`config.mk`:
```
export PLATFORM = asap7
export DESIGN_NAME = rsa_key_seq
export DESIGN_NICKNAME = d
export VERILOG_FILES = /design/src/rtl/rsa_pkg.sv /design/src/rtl/shift_add_mul.sv /design/src/rtl/rsa_key_seq.sv
export SDC_FILE = /design/constraint.sdc
export NUM_CORES = 2
export LEC_CHECK = 0
export CAP_MARGIN = 30
export CORE_ASPECT_RATIO = 0.5
export CORE_UTILIZATION = 56
export CORNER = TC
export DETAILED_ROUTE_END_ITERATION = 7
export DONT_BUFFER_PORTS = 1
export PLACE_DENSITY = 0.71
export SLEW_MARGIN = 20
export SYNTH_ARGS = -nofsm -noshare
export SYNTH_HDL_FRONTEND = slang
export SYNTH_HIERARCHICAL = 1
export SYNTH_MINIMUM_KEEP_SIZE = 0
export SYNTH_SLANG_ARGS = --single-unit
```
`constraint.sdc`:
```
# times in ps, capacitances in fF
create_clock -name clk -period 1355 [get_ports clk]
set_input_delay 271 -clock clk [delete_from_list [all_inputs] [get_ports clk]]
set_output_delay 271 -clock clk [all_outputs]
set_load 2 [all_outputs]
```
`src/rtl/rsa_pkg.sv`:
```
// Shared types for the RSA key-setup sequencer: FSM states, error codes, defaults.
package rsa_pkg;

  typedef enum logic [2:0] {
    S_IDLE    = 3'd0,
    S_CHECK   = 3'd1,
    S_MUL_N   = 3'd2,
    S_MUL_PHI = 3'd3,
    S_CHECK_E = 3'd4,
    S_INV_REQ = 3'd5,
    S_FINISH  = 3'd6
  } state_t;

  typedef enum logic [2:0] {
    ERR_NONE  = 3'd0,
    ERR_PQ    = 3'd1,
    ERR_E     = 3'd2,
    ERR_NOINV = 3'd3,
    ERR_TMO   = 3'd4
  } err_t;

  localparam int TIMEOUT_DEF = 4096;

endpackage

```
`src/rtl/shift_add_mul.sv`:
```
// Iterative shift-and-add multiplier: the first partial product is formed on the
// load edge, so mul_done is visible at the W-th edge after mul_start is sampled.
module shift_add_mul #(
  parameter int W = 64
) (
  input  logic           clk,
  input  logic           rst_n,
  input  logic           mul_start,
  input  logic [W-1:0]   a,
  input  logic [W-1:0]   b,
  output logic           mul_done,
  output logic [2*W-1:0] prod
);

  localparam int CW = $clog2(W + 1);

  logic [2*W-1:0] acc_q, acc_d;
  logic [2*W-1:0] a_sh_q, a_sh_d;
  logic [W-1:0]   b_sh_q, b_sh_d;
  logic [CW-1:0]  cnt_q, cnt_d;
  logic           run_q, run_d;
  logic           done_q, done_d;

  always_comb begin
    acc_d  = acc_q;
    a_sh_d = a_sh_q;
    b_sh_d = b_sh_q;
    cnt_d  = cnt_q;
    run_d  = run_q;
    done_d = 1'b0;
    if (mul_start) begin
      acc_d  = b[0] ? {{W{1'b0}}, a} : '0;
      a_sh_d = {{W{1'b0}}, a} << 1;
      b_sh_d = b >> 1;
      cnt_d  = CW'(W - 1);
      run_d  = 1'b1;
    end else if (run_q) begin
      if (b_sh_q[0]) acc_d = acc_q + a_sh_q;
      a_sh_d = a_sh_q << 1;
      b_sh_d = b_sh_q >> 1;
      cnt_d  = cnt_q - CW'(1);
      // Last remaining partial product: the sum is final after this edge.
      if (cnt_q == CW'(1)) begin
        run_d  = 1'b0;
        done_d = 1'b1;
      end
    end
  end

  always_ff @(posedge clk or negedge rst_n) begin
    if (!rst_n) begin
      acc_q  <= '0;
      a_sh_q <= '0;
      b_sh_q <= '0;
      cnt_q  <= '0;
      run_q  <= 1'b0;
      done_q <= 1'b0;
    end else begin
      acc_q  <= acc_d;
      a_sh_q <= a_sh_d;
      b_sh_q <= b_sh_d;
      cnt_q  <= cnt_d;
      run_q  <= run_d;
      done_q <= done_d;
    end
  end

  assign mul_done = done_q;
  assign prod     = acc_q;

endmodule

```
`src/rtl/rsa_key_seq.sv`:
```
// RSA key-setup sequencer: validates p/q/e, forms n and phi on one shared
// multiplier, then obtains d = e^-1 mod phi from an external inverse engine.
module rsa_key_seq
  import rsa_pkg::*;
#(
  parameter int P_W     = 64,
  parameter int N_W     = 2 * P_W,
  parameter int E_W     = 9,
  parameter int TIMEOUT = TIMEOUT_DEF
) (
  input  logic           clk,
  input  logic           rst_n,
  input  logic           start,
  input  logic [P_W-1:0] p,
  input  logic [P_W-1:0] q,
  input  logic [E_W-1:0] e,
  output logic           busy,
  output logic           inv_req,
  output logic [E_W-1:0] inv_e,
  output logic [N_W-1:0] inv_phi,
  input  logic           inv_ack,
  input  logic [N_W-1:0] inv_d,
  input  logic           inv_err,
  output logic [N_W-1:0] n,
  output logic [N_W-1:0] d,
  output logic           done,
  output logic [2:0]     err_code,
  output state_t         dbg_state
);

  localparam int TMO_W = $clog2(TIMEOUT + 1);

  // Inverse handshake: inv_req is high for the whole INV_REQ state with
  // inv_e/inv_phi constant; the engine answers by raising inv_ack for one
  // cycle with inv_d/inv_err valid in that same cycle, and inv_req falls on
  // the following cycle. No ack within TIMEOUT cycles withdraws the request.

  state_t         state_q, state_d;
  logic [P_W-1:0] p_q, p_d, q_q, q_d;
  logic [E_W-1:0] e_q, e_d;
  logic [N_W-1:0] n_q, n_d, phi_q, phi_d, d_q, d_d;
  logic [E_W-1:0] inv_e_q, inv_e_d;
  logic [N_W-1:0] inv_phi_q, inv_phi_d;
  err_t           err_q, err_d;
  logic           mul_start_q, mul_start_d;
  logic [TMO_W-1:0] tmo_q, tmo_d;

  logic             pq_bad, e_bad;
  logic [P_W-1:0]   mul_a, mul_b;
  logic             mul_done;
  logic [2*P_W-1:0] mul_prod;

  // The multiplier operands follow the state, so MUL_PHI sees (p-1)*(q-1).
  always_comb begin
    mul_a = p_q;
    mul_b = q_q;
    if (state_q == S_MUL_PHI) begin
      mul_a = p_q - P_W'(1);
      mul_b = q_q - P_W'(1);
    end
  end

  shift_add_mul #(.W(P_W)) u_mul (
    .clk       (clk),
    .rst_n     (rst_n),
    .mul_start (mul_start_q),
    .a         (mul_a),
    .b         (mul_b),
    .mul_done  (mul_done),
    .prod      (mul_prod)
  );

  always_comb begin
    state_d     = state_q;
    p_d         = p_q;
    q_d         = q_q;
    e_d         = e_q;
    n_d         = n_q;
    phi_d       = phi_q;
    d_d         = d_q;
    inv_e_d     = inv_e_q;
    inv_phi_d   = inv_phi_q;
    err_d       = err_q;
    mul_start_d = 1'b0;
    tmo_d       = tmo_q;
    pq_bad = !p_q[0] || !q_q[0] || (p_q < P_W'(3)) || (q_q < P_W'(3)) || (p_q == q_q);
    e_bad  = !e_q[0] || (e_q < E_W'(3));
    case (state_q)
      S_IDLE: begin
        if (start) begin
          p_d     = p;
          q_d     = q;
          e_d     = e;
          n_d     = '0;
          d_d     = '0;
          err_d   = ERR_NONE;
          state_d = S_CHECK;
        end
      end
      S_CHECK: begin
        if (pq_bad) begin
          err_d   = ERR_PQ;
          state_d = S_FINISH;
        end else if (e_bad) begin
          err_d   = ERR_E;
          state_d = S_FINISH;
        end else begin
          mul_start_d = 1'b1;
          state_d     = S_MUL_N;
        end
      end
      S_MUL_N: begin
        if (mul_done) begin
          n_d         = N_W'(mul_prod);
          mul_start_d = 1'b1;
          state_d     = S_MUL_PHI;
        end
      end
      S_MUL_PHI: begin
        if (mul_done) begin
          phi_d   = N_W'(mul_prod);
          state_d = S_CHECK_E;
        end
      end
      S_CHECK_E: begin
        if (N_W'(e_q) >= phi_q) begin
          err_d   = ERR_E;
          state_d = S_FINISH;
        end else begin
          inv_e_d   = e_q;
          inv_phi_d = phi_q;
          tmo_d     = '0;
          state_d   = S_INV_REQ;
        end
      end
      S_INV_REQ: begin
        // An ack arriving in the final timeout cycle still counts.
        if (inv_ack) begin
          if (inv_err) begin
            err_d = ERR_NOINV;
            d_d   = '0;
          end else begin
            d_d = inv_d;
          end
          state_d = S_FINISH;
        end else if (tmo_q == TMO_W'(TIMEOUT - 1)) begin
          err_d   = ERR_TMO;
          d_d     = '0;
          state_d = S_FINISH;
        end else begin
          tmo_d = tmo_q + TMO_W'(1);
        end
      end
      S_FINISH: state_d = S_IDLE;
      default:  state_d = S_IDLE;
    endcase
  end

  always_ff @(posedge clk or negedge rst_n) begin
    if (!rst_n) begin
      state_q     <= S_IDLE;
      p_q         <= '0;
      q_q         <= '0;
      e_q         <= '0;
      n_q         <= '0;
      phi_q       <= '0;
      d_q         <= '0;
      inv_e_q     <= '0;
      inv_phi_q   <= '0;
      err_q       <= ERR_NONE;
      mul_start_q <= 1'b0;
      tmo_q       <= '0;
    end else begin
      state_q     <= state_d;
      p_q         <= p_d;
      q_q         <= q_d;
      e_q         <= e_d;
      n_q         <= n_d;
      phi_q       <= phi_d;
      d_q         <= d_d;
      inv_e_q     <= inv_e_d;
      inv_phi_q   <= inv_phi_d;
      err_q       <= err_d;
      mul_start_q <= mul_start_d;
      tmo_q       <= tmo_d;
    end
  end

  assign busy      = (state_q != S_IDLE) && (state_q != S_FINISH);
  assign inv_req   = (state_q == S_INV_REQ);
  assign done      = (state_q == S_FINISH);
  assign inv_e     = inv_e_q;
  assign inv_phi   = inv_phi_q;
  assign n         = n_q;
  assign d         = d_q;
  assign err_code  = err_q;
  assign dbg_state = state_q;

endmodule

```
==> out/qor.tcl <==
set qor(post_layout_nonfiller_instances) 7862
set qor(netlist.area_leader.share) 0.4014
set qor(timing.critical_path.to_type) {flip-flop}
set qor(final_period_demand_of_the_worst_path_ps) 705.6
set qor(worstHoldStart) {err_code[0]}
set qor(grt_first_pass_wirelength_um) 36600
set qor(routed-via-count) 68750
set qor(finalNetCount) 7774
set qor(post-route-worst-setup-slack_ps) 649.4
set qor(final_wtd_congestion) 0.6577
set qor(number_of_optimization_iterations_in_the_first_detailed_route_pass) 5
set qor(layout-drive-gt1-share) 0.2289
set qor(design.core.area_mm2) 0.001680
set qor(netlist_area_um2) 949.0
set qor(arrival_ps) 784
set qor(critical_path_required_ps) 1433
set qor(rr_endpoint) {inv_phi[65]}
set qor(ioPinCount) 672
set qor(placed_cells_incl_taps) 7759
set qor(finish.instance_area_mm2) 0.001006
set qor(drv_cap) 0
set qor(ys_types) 56
set qor(gr-usage-all-layers) 0.1581
set qor(max-clock-path-buffers) 3
set qor(rsz0062_at_grt) {no}
set qor(avgViaCountPerCell) 8.745
set qor(slew_margin_rel) -0.1295
set qor(detail_route.iter0.violations) 2102
set qor(grt_max_degree) 210
set qor(hold_class) {flip-flop to flip-flop}
set qor(synth_top_area_cell) {DFFASRHQNx1_ASAP7_75t_R}
set qor(vias_in_the_first_global_route) 57690
set qor(synth-adder-area-share) 0.009894
set qor(cts.repair_timing.setup_buffer_count) 0
set qor(synth-seq-cells) 1005
set qor(violations) {slew limit}
set qor(syn-instance-count) 6876
set qor(synth_top_cells_by_area) {DFFASRHQNx1_ASAP7_75t_R, AO21x1_ASAP7_75t_R, NAND2x1_ASAP7_75t_R, XNOR2x2_ASAP7_75t_R, NOR2x1_ASAP7_75t_R}
set qor(report.final.slew_viol_count) 58
set qor(tightest_slew_ps) 361.4
set qor(min_period_over_period) 0.5208
set qor(synthesized_area_fraction_occupied_by_ao_oa_aoi_and_oai_cells) 0.2214
set qor(synth_xor_area_frac) 0.07677
set qor(critPathKind) {flip-flop to flip-flop}
set qor(drc) 0
set qor(drtAntennaViolNets) 0
set qor(synthArstFlopShare) 1.000
set qor(die_h_um) 31.11
set qor(path_max_fanout) 60
set qor(antenna-diode-count) 0
set qor(total_of_buffers_placed_on_input_and_output_ports) 0
set qor(synth_comb_area_leader) {compound AO/OA/AOI/OAI gates}
set qor(most_common_cell_in_the_netlist) {DFFASRHQNx1_ASAP7_75t_R}
set qor(synth_warnings) 33
set qor(die_w_um) 60.22
set qor(critical_path.startpoint) {phi_q[70]}
set qor(start_util) 0.5648
set qor(power_density_mw_per_mm2) 6254
set qor(regToRegSetupSlack_ps) 649
set qor(cts.sinks) 1005
set qor(holdPathEnd) {err_code[0]}
set qor(reg2regPathDepth) 11
set qor(areaGrowthSynthToFinish_pct) 5.954
set qor(dpl_worst_slack_ps) 662.9
set qor(cts_hold_buf) 0
set qor(seq_area_frac_synth) 0.4014
set qor(clk-insertion-delay-late_ps) 100
set qor(avgSynthCellArea_um2) 0.1380
set qor(number_of_stages_on_the_worst_hold_path) 1
set qor(hold_viol_final) 0
set qor(dp_hpwl_um) 19460
set qor(cp_launch_type) {flip-flop}
set qor(aggregate_routed_wire_length_um) 25770
set qor(setup-violations-final) 0
set qor(cts-htree-levels) 2
set qor(clock-skew-final_ps) 14.45
set qor(cts-root-buf) {BUFx16f_ASAP7_75t_R}
set qor(routedWlPerCell_um) 3.278
set qor(synthFlopType) {DFFASRHQNx1_ASAP7_75t_R}
set qor(max_clock_freq_mhz) 1417
set qor(yosys.area_share.simple) 0.2152
set qor(fin_setup_tns_ps) 0
set qor(netlist_top_cells_count) {DFFASRHQNx1_ASAP7_75t_R, AO21x1_ASAP7_75t_R, INVx1_ASAP7_75t_R}
set qor(leakage_nw) 697.8
set qor(cts_buffers) 48
set qor(place_area_um2) 971.6
set qor(clock_tree_from_tritoncts) {done}
set qor(vdd_drop_max_mv) 2.458
set qor(r2r-start) {phi_q[70]}
set qor(grt_overflow) 0
set qor(clkSlewWorstSetupHoldPaths_ps) 18
set qor(post_cts_gate_resize_count) 0
set qor(rows) 107
set qor(dieArea_mm2) 0.001873
set qor(result_of_the_run) {finished with violations}
worst max path at each step:
stage                                 to  slack [ps]  cells past startpoint
after global routing         inv_phi[67]         626                     11
after detailed placement     inv_phi[65]         663                     10
after floorplan           u_mul/prod[59]         875                     13
after global placement       inv_phi[70]         669                     10
final                        inv_phi[65]         649                     11
after CTS                    inv_phi[70]         661                     10
state kept, by name (all words and copies together) (netlist names), 3 cells and up:
name          cells
d               128
dbg_state         3
e_q               9
err_code          3
inv_e             9
inv_phi         128
n               128
p_q              64
phi_q           128
q_q              64
tmo_q            13
u_mul/a_sh_q    127
u_mul/b_sh_q     63
u_mul/cnt_q       7
u_mul/prod      128
layer usage:
metal / share of wire / up-vias / wire length [µm] / global-route usage
M1: - / 23680 / - / -
M2: 0.34 / 38410 / 8660 / 0.3757
M3: 0.47 / 5846 / 11990 / 0.3103
M4: 0.16 / 797 / 4011 / 0.05860
M5: 0.042 / 20 / 1084 / 0.03483
M6: 0.00085 / 2 / 22 / 0.0003942
M7: 0 / - / 0 / 0
where the power goes:
group | internal, mW | switching, mW
registers | 1.31 | 0.472
logic | 1.76 | 2.03
clock network | 0.388 | 0.324
total | 3.46 | 2.83
stage by stage:
| step | total power [mW] | hold WS (ps) | util |
|---|---|---|---|
| floorplan | 5.018 | 55.26 | - |
| global placement | 5.474 | 57.45 | 0.5775 |
| detailed placement | 5.504 | 57.86 | 0.5783 |
| CTS | 6.208 | 57.52 | 0.5941 |
| global route | 6.460 | 59.89 | 0.5985 |
| finish | 6.289 | 57.70 | 0.5985 |
cells in the final DEF, fill, tap and decap left out, drive strengths merged, types with 51 or more instances in the layout:
| cell | synthesis | layout |
|---|---|---|
| OA211 | 259 | 259 |
| TIEHI | 2 | 1005 |
| AO21 | 820 | 820 |
| INV | 732 | 749 |
| AND2 | 338 | 338 |
| AO221 | 51 | 51 |
| OR2 | 109 | 109 |
| XOR2 | 195 | 195 |
| OR3 | 126 | 126 |
| AOI21 | 93 | 93 |
| MAJ | 70 | 70 |
| NOR2 | 381 | 381 |
| NAND2 | 486 | 486 |
| AO22 | 140 | 140 |
| OAI21 | 115 | 115 |
| BUF | 489 | 126 |
| OR4 | 64 | 64 |
| AND4 | 235 | 235 |
| XNOR2 | 257 | 257 |
| OA21 | 246 | 246 |
| DFFASRHQN | 1005 | 1005 |
| AND3 | 380 | 380 |
logic make-up (layout without fill, tap and decap cells):
group | Yosys count | count (layout)
buffers and inverters | 1221 | 881
AO/OA/AOI/OAI | 1911 | 1911
adder cells (fa/ha/maj) | 71 | 71
flip-flops | 1005 | 1005
other | 2 | 1005
XOR/XNOR | 452 | 452
AND/OR/NAND/NOR | 2214 | 2214
area by class of cell:
cell class	count	area (µm²)
fillers	9138	674.6
inverters	732	32.18
multi-input cells	4648	496.6
clock buffers	63	22.80
tie cells	1005	43.96
well taps	323	9.419
clock inverters	23	3.689
repair buffers	63	15.89
flip-flops and latches	1005	381.0
critical path, cell delays in order (launching register included):
cell and delay (ps):
DFFASRHQNx1_ASAP7_75t_R 76, AND4x1_ASAP7_75t_R 44, AND5x1_ASAP7_75t_R 45, AND4x1_ASAP7_75t_R 44
AND4x1_ASAP7_75t_R 47, OA211x2_ASAP7_75t_R 60, NOR2x2_ASAP7_75t_R 80, BUFx3_ASAP7_75t_R 79
BUFx6f_ASAP7_75t_R 40, BUFx24_ASAP7_75t_R 48, NAND2x1_ASAP7_75t_R 27, OA21x2_ASAP7_75t_R 25
Note: power is estimated with default switching activity, not from simulation.
